$ cat src/rtl/pipe_pkg.sv
// Shared types for the two-entry pipeline boundary register.
// Ports: none (package only).
// Holds the occupancy state encoding used by pipe_stage_skid_reg.
package pipe_pkg;

    // Occupancy of the stage: nothing held, main only, or main plus skid.
    typedef enum logic [1:0] {
        EMPTY = 2'd0,
        ONE   = 2'd1,
        FULL  = 2'd2
    } pipe_state_t;

    // Largest number of entries a single flush can discard.
    localparam int unsigned MAX_SQUASH_PER_FLUSH = 2;

endpackage : pipe_pkg

$ cat src/rtl/pipe_sat_counter.sv
// Saturating counter that adds 0, 1 or 2 per cycle and never wraps.
// Latency: o_cnt reflects an increment on the cycle after the edge that applied it.
// Backpressure: none; an increment is applied every cycle it is presented.
// Ports: i_clk/i_reset (sync, active-high), i_add (0..2), o_cnt (count value).
module pipe_sat_counter #(
    parameter int CNT_W = 16
) (
    input  logic             i_clk,
    input  logic             i_reset,
    input  logic [1:0]       i_add,
    output logic [CNT_W-1:0] o_cnt
);

    localparam logic [CNT_W:0] MAX_CNT = {1'b0, {CNT_W{1'b1}}};

    logic [CNT_W-1:0] r_cnt;
    logic [CNT_W:0]   w_sum;

    // One extra bit of headroom so an overshoot past the max is visible.
    assign w_sum = {1'b0, r_cnt} + (CNT_W+1)'(i_add);

    always_ff @(posedge i_clk) begin
        if (i_reset) begin
            r_cnt <= '0;
        end else if (w_sum > MAX_CNT) begin
            r_cnt <= MAX_CNT[CNT_W-1:0];
        end else begin
            r_cnt <= w_sum[CNT_W-1:0];
        end
    end

    assign o_cnt = r_cnt;

endmodule : pipe_sat_counter

$ cat src/rtl/pipe_stage_skid_reg.sv
// Two-entry valid/ready pipeline register (main + skid) with flush and squash counting.
// Latency: 1 cycle from in_fire to out_valid when empty, or when one entry drains the same cycle.
// Backpressure: in_ready comes from registered state only; the skid entry absorbs one
//               transfer when out_ready drops, so out_ready never reaches in_ready combinationally.
// Ports: clk/reset (sync, active-high), flush, in_valid/in_ready/in_data upstream,
//        out_valid/out_ready/out_data downstream, squash_cnt (saturating discarded-entry count).
module pipe_stage_skid_reg
    import pipe_pkg::*;
#(
    parameter int DATA_W     = 32,
    parameter int CLEAR_DATA = 1,
    parameter int CNT_W      = 16
) (
    input  logic              clk,
    input  logic              reset,
    input  logic              flush,
    input  logic              in_valid,
    output logic              in_ready,
    input  logic [DATA_W-1:0] in_data,
    output logic              out_valid,
    input  logic              out_ready,
    output logic [DATA_W-1:0] out_data,
    output logic [CNT_W-1:0]  squash_cnt
);

    pipe_state_t       r_state;
    logic [DATA_W-1:0] r_main;
    logic [DATA_W-1:0] r_skid;

    logic              w_in_fire;
    logic              w_out_fire;
    logic [1:0]        w_squash_add;

    assign in_ready   = (r_state != FULL) & ~reset;
    assign out_valid  = (r_state != EMPTY);
    assign out_data   = r_main;

    assign w_in_fire  = in_valid & in_ready;
    assign w_out_fire = out_valid & out_ready;

    // Entries held at the start of a flush cycle, minus the one that still
    // leaves through the output port that same cycle.
    always_comb begin
        w_squash_add = 2'd0;
        if (flush) begin
            case (r_state)
                ONE:     w_squash_add = out_ready ? 2'd0 : 2'd1;
                FULL:    w_squash_add = out_ready ? 2'd1 : 2'd2;
                default: w_squash_add = 2'd0;
            endcase
        end
    end

    always_ff @(posedge clk) begin
        if (reset) begin
            r_state <= EMPTY;
            r_main  <= '0;
            r_skid  <= '0;
        end else if (flush) begin
            // Flush outranks any transfer: the incoming entry is dropped.
            r_state <= EMPTY;
            if (CLEAR_DATA != 0) begin
                r_main <= '0;
                r_skid <= '0;
            end
        end else begin
            case (r_state)
                EMPTY: begin
                    if (w_in_fire) begin
                        r_main  <= in_data;
                        r_state <= ONE;
                    end
                end
                ONE: begin
                    if (w_in_fire && w_out_fire) begin
                        r_main <= in_data;
                    end else if (w_in_fire) begin
                        r_skid  <= in_data;
                        r_state <= FULL;
                    end else if (w_out_fire) begin
                        r_state <= EMPTY;
                    end
                end
                FULL: begin
                    // in_ready is low here, so only a drain can happen.
                    if (w_out_fire) begin
                        r_main  <= r_skid;
                        r_state <= ONE;
                    end
                end
                default: r_state <= EMPTY;
            endcase
        end
    end

    pipe_sat_counter #(
        .CNT_W (CNT_W)
    ) u_squash_cnt (
        .i_clk   (clk),
        .i_reset (reset),
        .i_add   (w_squash_add),
        .o_cnt   (squash_cnt)
    );

endmodule : pipe_stage_skid_reg
$ cat config.mk
export PLATFORM = ihp-sg13g2
export DESIGN_NAME = pipe_stage_skid_reg
export DESIGN_NICKNAME = d
export VERILOG_FILES = /design/src/rtl/pipe_pkg.sv /design/src/rtl/pipe_sat_counter.sv /design/src/rtl/pipe_stage_skid_reg.sv
export SDC_FILE = /design/constraint.sdc
export NUM_CORES = 1
export LEC_CHECK = 0
export ABC_AREA = 1
export BUFFER_PORTS_ARGS = -buffer_cell sg13g2_buf_2
export CORE_MARGIN = 22
export CORE_UTILIZATION = 60
export DETAILED_ROUTE_END_ITERATION = 8
export PLACE_DENSITY = 0.95
export REMOVE_ABC_BUFFERS = 1
export SLEW_MARGIN = 20
export SYNTH_ARGS = -nofsm -noshare
export SYNTH_HDL_FRONTEND = slang
export SYNTH_HIERARCHICAL = 1
export SYNTH_SLANG_ARGS = --single-unit
$ cat constraint.sdc
create_clock -name clk -period 8.05 [get_ports clk]
set_input_delay 1.61 -clock clk [delete_from_list [all_inputs] [get_ports clk]]
set_output_delay 1.61 -clock clk [all_outputs]
set_load 0.05 [all_outputs]
# == Word-level counts from Yosys, hierarchy flattened ==
# Index checks and enable logic that the tools add are counted.
# totals
reg_bits,82
input_bits,37
out_inout_bits,50
# classes
addsub,1
n_lt_le_gt_ge,1
eq_ne,8
mux,15
bitwise_logic,5
n_reduce_logical,8
# op_table
cell,n
$mux 32,3
$pmux 32 s3,1
$add 16x2->17,1
$gt 17x16->1 const B,1
$mux 16,1
$mux 2,7
$ne 2x2->1 const B,5
$reduce_and 4->1,2
$pmux 2 s3,1
$pmux 2 s2,1
$and 1x1->1,3
$ne 3x3->1 const B,1
$reduce_and 3->1,1
$reduce_bool 3->1,1
$eq 2x1->1 const B,1
$eq 2x2->1 const B,1
$logic_not 2->1,1
$not 1->1,2
$reduce_bool 2->1,1
$reduce_or 2->1,1
$logic_and 1x1->1,1
$mux 1,1

# == Longest topological paths before layout ==
# Gate-level depths: netlist of run 1.
# depth
depth_word,6
depth_mapped,17
mapped_depth_nobuf,15

# == Modules after synthesis ==
# Netlist of run 1, hierarchy kept.
# by_module_without_submodules
module,instances,cells_per_inst,area_per_inst_um2
pipe_stage_skid_reg,1,441,6221.6
pipe_sat_counter,1,78,1444.3

# == Least setup slack after synthesis of run 1 ==
# Ideal clock, no wire load.
# synth_timing
path_kind,input-to-reg
start,input out_ready
end,"register u_squash_cnt.r_cnt[10], in the netlist u_squash_cnt/o_cnt[10]"
t_arrival_ps,3586
t_required_ps,7922
path_slack_ps,4336
cell_stages,14
cell_sequence,nand2_1 -> buf_1 -> a21oi_1 -> nand2_2 -> o21ai_1 -> nand3_1 -> nor3_2 -> nand3_1 -> nor3_2 -> nand3_1 -> nor3_2 -> nand3_1 -> buf_4 -> a21oi_2
# synth_via
elab_chain_cells,6
# synth_lines
item,line,rtl
from (decl),pipe_stage_skid_reg.sv:21,"input logic out_ready,"
$mux 2 or $mux 1 (tied branches),"pipe_stage_skid_reg.sv:48, pipe_stage_skid_reg.sv:47",
$pmux 2 s2 *,pipe_stage_skid_reg.sv:46,case (r_state)
$mux 2 *,pipe_stage_skid_reg.sv:45,if (flush) begin
via w_squash_add[0],pipe_stage_skid_reg.sv:32,logic [1:0] w_squash_add;
$add 16x2->17 *,pipe_sat_counter.sv:20,"assign w_sum = {1'b0, r_cnt} + (CNT_W+1)'(i_add);"
$gt 17x16->1,pipe_sat_counter.sv:25,end else if (w_sum > MAX_CNT) begin
$mux 16 *,pipe_sat_counter.sv:25,
to (signal assigned),pipe_sat_counter.sv:26,r_cnt <= MAX_CNT[CNT_W-1:0];
to (signal assigned),pipe_sat_counter.sv:28,r_cnt <= w_sum[CNT_W-1:0];
to (decl),pipe_sat_counter.sv:16,logic [CNT_W-1:0] r_cnt;
# Mark *: on every way through the listed nets, which the timed path passes. The rest lies on a longest branch.
# A chain may end at the register's enable or synchronous reset.

# == Worst setup path in the final report of run 1 ==
# layout_timing
start,input out_ready
end,"register u_squash_cnt.r_cnt[1], in the netlist u_squash_cnt/o_cnt[1]"
# The elaborated chain is that of the path after synthesis.

==> run summary, run 1 <==
Final hold viol count -> 0
Area occupied by registers -> 0.00402 mm²
Vias in the first global route -> 3742
Sw Ratio -> 16.5%
Max-cap viol count -> 0
I/O Pins -> 87
DRT Pass-1 Iters -> 4
R2r startpoint -> r_state[1]
Worst-Margin Slew -> 0.388 ns
Fin area -> 0.00955 mm²
Hold endpoint -> r_skid[25]
Routed vias -> 3799
Clock Skews -> 0.00345 ns
Ant diodes -> 0
Initial Util -> 62.0%
CTS clk-pin slew, worst paths -> 0.03 ns
Post-synth top cells -> dfrbpq_1 (82), nor2_1 (72), nand2_1 (70)
#FFs+latches synth -> 82
Clock sink count -> 82
Final ANT Viol Nets -> 0
Chip height -> 157 µm
Crit. End Element -> register
WL final -> 15400 µm
Top cells by area, synth -> dfrbpq_1 (52%), nor2b_1 (7.6%), nor2_1 (6.8%), nand2_1 (6.6%), a21oi_1 (5.0%)
Gr ovfl total -> 0
Startpoint types -> input port
Dominant synthesized flop cell -> dfrbpq_1
Relative slew margins -> 84.5%
Yosys cell types -> 22
Worst vdd ir -> 1370 µV
F_max -> 0.241 GHz
Core footprint -> 0.0124 mm²
Syn Area/Cell -> 14.8 µm²
Crit path max fanout -> 8
Clock tree from TritonCTS -> built
Final nets -> 752
Synth Warn # -> 4
Netlist Area Pre-Place -> 0.00767 mm²
H-tree depth -> 4
Post-CTS Setup Bufs -> 0
Cts hold-fix bufs -> 0
# DRC -> 0
WHS Path Cells -> 2
Yosys top cell by area -> dfrbpq_1
R2R cell count -> 15
Share of cells above drive strength 1 -> 16.9%
Status -> finished, violations left
Clk network pwr share -> 29.8%
Detailed Place HPWL -> 12300 µm
Placed cell areas -> 0.00908 mm²
Combinational share of power -> 6.4%
Fin crit share -> 51.5%
Worst Hold Class -> reg2reg
Area occupied by multi-input gates -> 0.00312 mm²
Sequential cell area fraction in the yosys report -> 52.4%
Gates resized, CTS repair -> 0
Clock Latency Late Sink -> 0.33 ns
Initial antenna violation count -> 0
CP arrival -> 4.35 ns
Die area -> 0.0247 mm²
Min cycle time layout -> 4.15 ns
Failing checks -> fanout limit
Post-synth top area share -> 52.4%
First-pass GRT wire length -> 24200 µm
Gpl congestion -> 0.512
Mapped Cells -> 519
Internal power -> 0.733 mW
Row cnt -> 29
CTS root buf -> buf_4
RSZ-0062 raised after global routing -> false
LEAKAGE -> 231 nW
TritonCTS Buffers -> 17
Worst R2R Setup Slack -> 4.88 ns
Pin count of the biggest net entering global routing -> 17
IO Port Bufs -> 86
Crit path required time -> 8.25 ns
Post-DR wirelength/cell -> 21.1 µm
Tapcell Cnt -> 0
Worst R2R End -> u_squash_cnt/o_cnt[1]
Synth-to-Final Area Change -> 24.6%
Sequential Power Share -> 63.8%
Setup_tns -> 0 ns
Pwr dens -> 91.9 mW/mm²
Max-fanout violation count -> 1
Vias per cell -> 5.23
Fillers -> 546
Die X -> 157 µm
Switching pwr -> 0.145 mW
Min-delay src -> r_skid[25]
DRT iter0 DRCs -> 245
Setup Viol. Count Final -> 0
Type of the worst setup path -> in2reg
Count leader, synth -> dfrbpq_1
GRT Total Usage -> 8.86%
Max Slew Vio Count -> 0
Max Buffers Root-to-Sink -> 2
[kinds of logic (layout without fill, tap and decap cells)]
logic type	Yosys count	count (layout)	synth area share, %
other cells	2	82	0.189
xor+xnor	11	11	2.08
compound gates	56	56	7.34
buf+inv	79	207	6.65
simple gates	289	289	31.3
flops	82	82	52.4
[cell type report]
cell class,count,area share (%)
tie cells,82,6.23
clock buffers,17,4.10
inverters,49,2.81
clock inverters,14,0.798
multi-input cells,356,32.7
flip-flops and latches,82,42.1
repair buffers,127,11.3
[power groups by stage]
stage               clock network (mW)  registers (mW)  logic (mW)
floorplan                            0           0.574      0.0259
global placement                     0           0.566      0.0527
detailed placement                   0           0.566      0.0543
CTS                              0.268           0.560      0.0548
global route                     0.284           0.560      0.0614
finish                           0.262           0.560      0.0558
[flip-flops by register name (all words and copies together), names as in the netlist]
signal              flops
r_skid                 32
r_state                 2
u_squash_cnt/o_cnt     16
out_data               32
[through the flow]
step                power (mW)  hold slack (ns)  util (%)  setup slack (ns)  instances
finish                   0.878            0.308      77.2              3.90        727
global route             0.905            0.324      77.2              3.62        727
CTS                      0.882            0.308      77.2              4.00        727
detailed placement       0.620            0.298      73.5              3.66        696
global placement         0.619            0.296      73.5              3.93        696
floorplan                0.600            0.286         -              3.80        569
[layer usage]
metal / global-route usage [%] / wire length [µm]
Metal5: 0 / 20
Metal3: 11.2 / 5700
Metal4: 0.438 / 693
Metal2: 25.7 / 8950
[critical path, cell delays in order]
cell and delay [ns]:
buf_2 0.07, nor3_1 0.26, inv_1 0.08, a21oi_1 0.15
nand2_2 0.09, o21ai_1 0.18, nand3_1 0.25, nor3_2 0.20
nand3_1 0.22, nor3_2 0.17, nand3_1 0.19, nor3_2 0.14
nand3_1 0.36, buf_1 0.27, a21oi_1 0.10
[how the worst max path moves through the flow]
stage | start | to | slack [ns] | cells after the start
CTS | out_ready | u_squash_cnt/o_cnt[1] | 4.00 | 15
global route | out_ready | u_squash_cnt/o_cnt[1] | 3.62 | 15
finish | out_ready | u_squash_cnt/o_cnt[1] | 3.90 | 15
floorplan | out_ready | u_squash_cnt/o_cnt[0] | 3.80 | 12
global placement | out_ready | u_squash_cnt/o_cnt[1] | 3.93 | 15
detailed placement | out_ready | u_squash_cnt/o_cnt[1] | 3.66 | 15
[cells in the final DEF (no fill, tap or decap), drive strengths merged]
cell type	n
buf	144
dfrbpq	82
tiehi	82
nand2	74
nor2	73
nor2b	64
inv	63
a21oi	52
nor3	37
nand3	36
xnor2	10
o21ai	4
nand2b	4
xor2	1
and2	1
(Power assumes the default switching activity.)
==> run 2, diff against run 1 <==
ABC_AREA = 0   (was 1)
CORE_UTILIZATION = 56   (was 60)
PLACE_DENSITY = 0.92   (was 0.95)
clock period = 4.3 ns   (was 8.05 ns; I/O delays follow)
==> run 2 against run 1 <==
Compared with the run above: the run still ends with fanout limit unresolved; clock power is 88% higher; power is 87% higher; sequential power is 88% higher; global-route usage is 0.81 points lower; highest routed layer unchanged.
==> run summary, run 2 <==
Clock Latency Late Sink -> 0.34 ns
IO Port Bufs -> 86
Post-synthesis simple-gate area fraction -> 23.0%
Fillers -> 660
Initial antenna violation count -> 0
Tapcell Cnt -> 0
Final hold viol count -> 0
Max Slew Vio Count -> 0
First-pass GRT wire length -> 24200 µm
Gr ovfl total -> 0
Crit. End Element -> output port
Clock Skews -> 0.00697 ns
Synth-to-Final Area Change -> 22.7%
Mux cell area share after synthesis -> 7.46%
XOR/XNOR share of the synthesized area -> 0.746%
F_max -> 0.450 GHz
H-tree depth -> 4
WL final -> 15100 µm
Post-synth top cells -> dfrbpq_1 (82), nand2_1 (73), a21oi_1 (43)
Pin count of the biggest net entering global routing -> 17
Die X -> 162 µm
Detailed Place HPWL -> 12200 µm
RSZ-0062 raised after global routing -> false
Slowest CP cell -> buf_2
Compound-cell area share of the yosys netlist -> 11.2%
Post-CTS Setup Bufs -> 0
Vias in the first global route -> 3774
Leading cell type in the layout, fill and taps excluded -> buf_2
Ant diodes -> 0
Pre-CTS setup slack -> 1.97 ns
Pwr dens -> 171 mW/mm²
Initial Util -> 56.5%
Top cells by area, synth -> dfrbpq_1 (52%), mux2_1 (7.5%), nand2_1 (6.8%), nand4_1 (5.3%), a21oi_1 (5.0%)
Area occupied by registers -> 0.00402 mm²
Crit path top cell by count -> buf_2
TritonCTS Buffers -> 17
Worst vdd ir -> 1860 µV
Post-synth top area share -> 51.6%
Setup Viol. Count Final -> 0
GRT Total Usage -> 8.05%
DRT iter0 DRCs -> 161
CP arrival -> 1.36 ns
Relative slew margins -> 81.2%
Largest family of logic cells by synthesized area -> simple AND/OR/NAND/NOR gates
Post-DR wirelength/cell -> 22.8 µm
Min cycle time layout -> 2.22 ns
CTS root buf -> buf_4
Chip height -> 162 µm
Core footprint -> 0.0138 mm²
Gpl congestion -> 0.551
Max Buffers Root-to-Sink -> 2
Final nets -> 689
Yosys cell types -> 30
Area occupied by multi-input gates -> 0.00330 mm²
Sequential cell area fraction in the yosys report -> 51.6%
Setup WS post-layout -> 2.08 ns
Cts hold-fix bufs -> 0
DRT Pass-1 Iters -> 4
Vias per cell -> 5.71
Crit-path cells -> buf_2, buf_1, nor2_1, buf_2
I/O Pins -> 87
Startpoint types -> input port
CTS clk-pin slew, worst paths -> 0.03 ns
Share of cells above drive strength 1 -> 16.0%
Clock tree from TritonCTS -> built
Syn Area/Cell -> 17.0 µm²
Failing checks -> fanout limit
Worst-Margin Slew -> 0.472 ns
LEAKAGE -> 313 nW
Status -> finished, violations left
Fin crit share -> 51.7%
Dominant synthesized flop cell -> dfrbpq_1
Netlist Area Pre-Place -> 0.00779 mm²
Max-fanout violation count -> 1
Final ANT Viol Nets -> 0
Power, Total -> 1.64 mW
Count leader, synth -> dfrbpq_1
Hold Worst Slack -> 0.290 ns
Crit path max fanout -> 7
Largest stage delay, worst path -> 0.18 ns
Yosys top cell by area -> dfrbpq_1
Mapped Cells -> 459
Max-cap viol count -> 0
Type of the worst setup path -> in2out
Most frequent cells in the layout -> buf_2 (86), dfrbpq_1 (82), tiehi (82)
Setup_tns -> 0 ns
Clock sink count -> 82
Worst Hold Class -> reg2reg
Crit path required time -> 3.44 ns
Synth Warn # -> 4
Row cnt -> 31
# DRC -> 0
Die area -> 0.0262 mm²
Routed vias -> 3789
Gates resized, CTS repair -> 0
#FFs+latches synth -> 82
[run 2: cell types whose count changed after synthesis, moves of 32 or more]
cell,delta
nand4_1,+38
nor2b_1,-59
inv_1,-39
mux2_1,+32
o21ai_1,+35
nor2_1,-61
[run 2: worst paths after layout]
kind	from	end	slack, ns	cells past startpoint
max	reset	in_ready	2.08	4
min	out_data[23]	out_data[23]	0.29	2
max reg2reg	r_state[1]	u_squash_cnt/o_cnt[12]	2.43	9
min reg2reg	out_data[23]	out_data[23]	0.29	2
[run 2: logic make-up (layout without fill, tap and decap cells)]
family          Yosys count  in the layout
simple gates            199            199
compound gates           92             92
flops                    82             82
buf+inv                  48            173
mux                      32             32
xor+xnor                  4              4
other cells               2             82
[run 2: routing by layer]
metal	wire [µm]	GRT usage [%]	part of all wire, %	up-vias
Metal4	501	0	3.3	2
Metal1	-	-	-	1983
Metal2	8280	22.0	55	1691
Metal5	4	0	0.026	-
Metal3	6320	11.5	42	113
[run 2: per-stage QoR]
stage | std cells | area, µm² | utilization [%]
2_1_floorplan | 500 | 7970 | -
3_3_place_gp | 633 | 9090 | 65.9
3_5_place_dp | 633 | 9090 | 65.9
4_1_cts | 664 | 9550 | 69.3
5_1_grt | 664 | 9550 | 69.3
6_report | 664 | 9550 | 69.3
[run 2: layout make-up]
type                            count  area share (%)
Clock buffer                       17            4.10
Clock inverter                     14           0.798
Inverter                            9           0.513
Multi-Input combinational cell    327            34.6
Sequential cell                    82            42.0
Tie cell                           82            6.23
Timing Repair Buffer              133            11.7
[run 2: critical path: cells and delay by family]
family / cells / cell delay (ns)
AND/OR/NAND/NOR: 1 / 0.12
buffers and inverters: 3 / 0.38
[run 2: power breakdown]
| group | internal (mW) | switching, mW | total (mW) |
|---|---|---|---|
| Clock | 0.290 | 0.201 | 0.492 |
| Combinational | 0.0326 | 0.0649 | 0.0976 |
| Sequential | 1.04 | 0.00396 | 1.05 |
| Total | 1.37 | 0.270 | 1.64 |
==> run 3, diff against run 2 <==
ABC_AREA = 1   (was 0)
CORE_UTILIZATION = 50   (was 56)
PLACE_DENSITY = 0.87   (was 0.92)
clock period = 1.79 ns   (was 4.3 ns; I/O delays follow)
==> run 3 against run 2 <==
Compared with the run above: the run ends with fanout limit, setup timing unresolved; design area rose by 5.7%; non-clock buffer count up 50; combinational power grew to 2.6 times the previous value; flip-flop and latch count unchanged; count of clock-buffer cells in the layout stayed put; hold slack got worse by 0.069 ns; sequential power rose by 140%; wire length grew 7.0%; core utilization decreased by 1.6 points; critical endpoint is now u_squash_cnt/o_cnt[13].
==> run summary, run 3 (synthesized netlist as in run 1, its figures left out) <==
Status -> finished, violations left
Failing checks -> fanout limit, setup timing
Largest stage delay, worst path -> 0.21 ns
Clock tree from TritonCTS -> built
Leading cell type in the layout, fill and taps excluded -> buf_1
TritonCTS Buffers -> 17
Vias in the first global route -> 4055
Crit path top cell by count -> nand3_1
Vias per cell -> 5.13
Detailed Place HPWL -> 12200 µm
Final ANT Viol Nets -> 0
Gpl congestion -> 0.523
LEAKAGE -> 353 nW
Initial antenna violation count -> 0
Crit path max fanout -> 4
Worst R2R End -> u_squash_cnt/o_cnt[13]
Setup Viol. Count Final -> 16
Clock Latency Late Sink -> 0.34 ns
Pre-CTS setup slack -> -0.375 ns
Chip height -> 168 µm
Stages on worst setup path -> 16
Tapcell Cnt -> 0
GRT Total Usage -> 7.95%
Crit. End Element -> register
R2R cell count -> 16
Core footprint -> 0.0149 mm²
# DRC -> 0
Ant diodes -> 0
Synth-to-Final Area Change -> 31.8%
Gr ovfl total -> 0
Initial Util -> 51.4%
DRT iter0 DRCs -> 198
Fin area -> 0.0101 mm²
Worst-Margin Slew -> 0.214 ns
Routed vias -> 4015
Placed cell areas -> 0.00927 mm²
I/O Pins -> 87
CP Launch Point -> r_state[1]
F_max -> 0.499 GHz
Most frequent cells in the layout -> buf_1 (93), buf_2 (86), tiehi (82)
Startpoint types -> register
WL final -> 16200 µm
Post-DR wirelength/cell -> 20.6 µm
R2r startpoint -> r_state[1]
WP buf/inv -> 3
Crit path required time -> 1.99 ns
Slowest CP cell -> dfrbpq_2
Cts hold-fix bufs -> 0
CTS root buf -> buf_4
Die X -> 168 µm
Relative slew margins -> 91.4%
Share of cells above drive strength 1 -> 18.3%
Fillers -> 778
Max-fanout violation count -> 1
Worst R2R Setup Slack -> -0.21 ns
Final hold viol count -> 0
RSZ-0062 raised after global routing -> true
Fin crit share -> 112%
Worst vdd ir -> 5510 µV
Max Slew Vio Count -> 0
Setup WS post-layout -> -0.212 ns
Crit-path cells -> inv_4, nor2_2, nand2_2, a21oi_2, nand2_2, o21ai_1, nand3_1, nor3_2, nand3_1, nor3_2, nand3_1, nor3_2, nand3_1, buf_4, buf_8, a21oi_2
Area occupied by registers -> 0.00402 mm²
Row cnt -> 32
Power, Total -> 3.97 mW
Type of the worst setup path -> reg2reg
Pwr dens -> 393 mW/mm²
Worst Hold Class -> in2reg
Top delay family on crit path -> simple AND/OR/NAND/NOR gates
First-pass GRT wire length -> 25900 µm
Clock Skews -> 0.00715 ns
Die area -> 0.0282 mm²
Min cycle time layout -> 2.00 ns
Area occupied by multi-input gates -> 0.00318 mm²
Final nets -> 808
Clock sink count -> 82
DRT Pass-1 Iters -> 4
Max-cap viol count -> 0
CP arrival -> 2.20 ns
CTS clk-pin slew, worst paths -> 0.04 ns
Pin count of the biggest net entering global routing -> 17
Worst setup endpoint -> u_squash_cnt/o_cnt[13]
IO Port Bufs -> 86
Max Buffers Root-to-Sink -> 2
H-tree depth -> 4
-- run 3: cell types whose count changed in the layout (fill, tap and decap cells not counted), sizes merged, moves of 6 or more --
cell | before | now
nor2 | 11 | 73
nor2b | 6 | 64
buf | 150 | 200
inv | 23 | 63
nand4 | 38 | 0
o21ai | 39 | 4
mux2 | 32 | 0
nand2b | 34 | 4
nor3 | 7 | 37
nand3 | 11 | 36
a21oi | 43 | 52
xnor2 | 4 | 10
-- run 3: worst min-delay path, cell delays in order --
cell	delay, ns
buf_2	0.06
nor2_1	0.06
nor3_1	0.04
-- run 3: cell type report --
type,instances,share of cell area (%)
Clock buffer,17,3.88
Tie cell,82,5.89
Timing Repair Buffer,183,15.5
Sequential cell,82,39.8
Clock inverter,14,0.754
Multi-Input combinational cell,356,31.5
Inverter,49,2.75
-- run 3: what timing repair did --
item	CTS	global route
setup endpoints to repair	16	16
hold endpoints to repair	0	0
setup buffers	30	6
gates resized for setup	20	3
pin swaps	10	11
-- run 3: power breakdown --
part	switching [mW]	internal [mW]
clock	0.496	0.697
sequential	0.00853	2.51
combinational	0.160	0.0932
total	0.665	3.30
-- run 3: worst min-delay path by stage --
stage | from | end | slack (ns) | depth (start not counted)
final | in_data[19] | r_skid[19] | 0.22 | 3
after global routing | in_data[18] | r_skid[18] | 0.19 | 3
after CTS | reset | u_squash_cnt/o_cnt[6] | 0.20 | 2
after detailed placement | r_skid[14] | r_skid[14] | 0.30 | 2
after global placement | r_skid[31] | r_skid[31] | 0.30 | 2
after floorplan | r_skid[0] | r_skid[0] | 0.29 | 2
-- run 3: stage by stage --
stage / hold WS, ns / util, % / TNS (ns) / std cells
global route: 0.189 / 67.7 / -5.80 / 783
detailed placement: 0.297 / 62.1 / -5.38 / 721
CTS: 0.201 / 67.5 / -1.41 / 781
global placement: 0.297 / 62.1 / -3.06 / 721
finish: 0.222 / 67.7 / -2.98 / 783
floorplan: 0.286 / - / -58.35 / 569
-- run 3: per-layer routing --
metal,wire [µm],up-vias,GRT usage [%]
Metal5,0,-,0
Metal4,882,0,0.706
Metal3,6150,114,11.0
Metal2,9140,1767,21.4
Metal1,-,2134,-
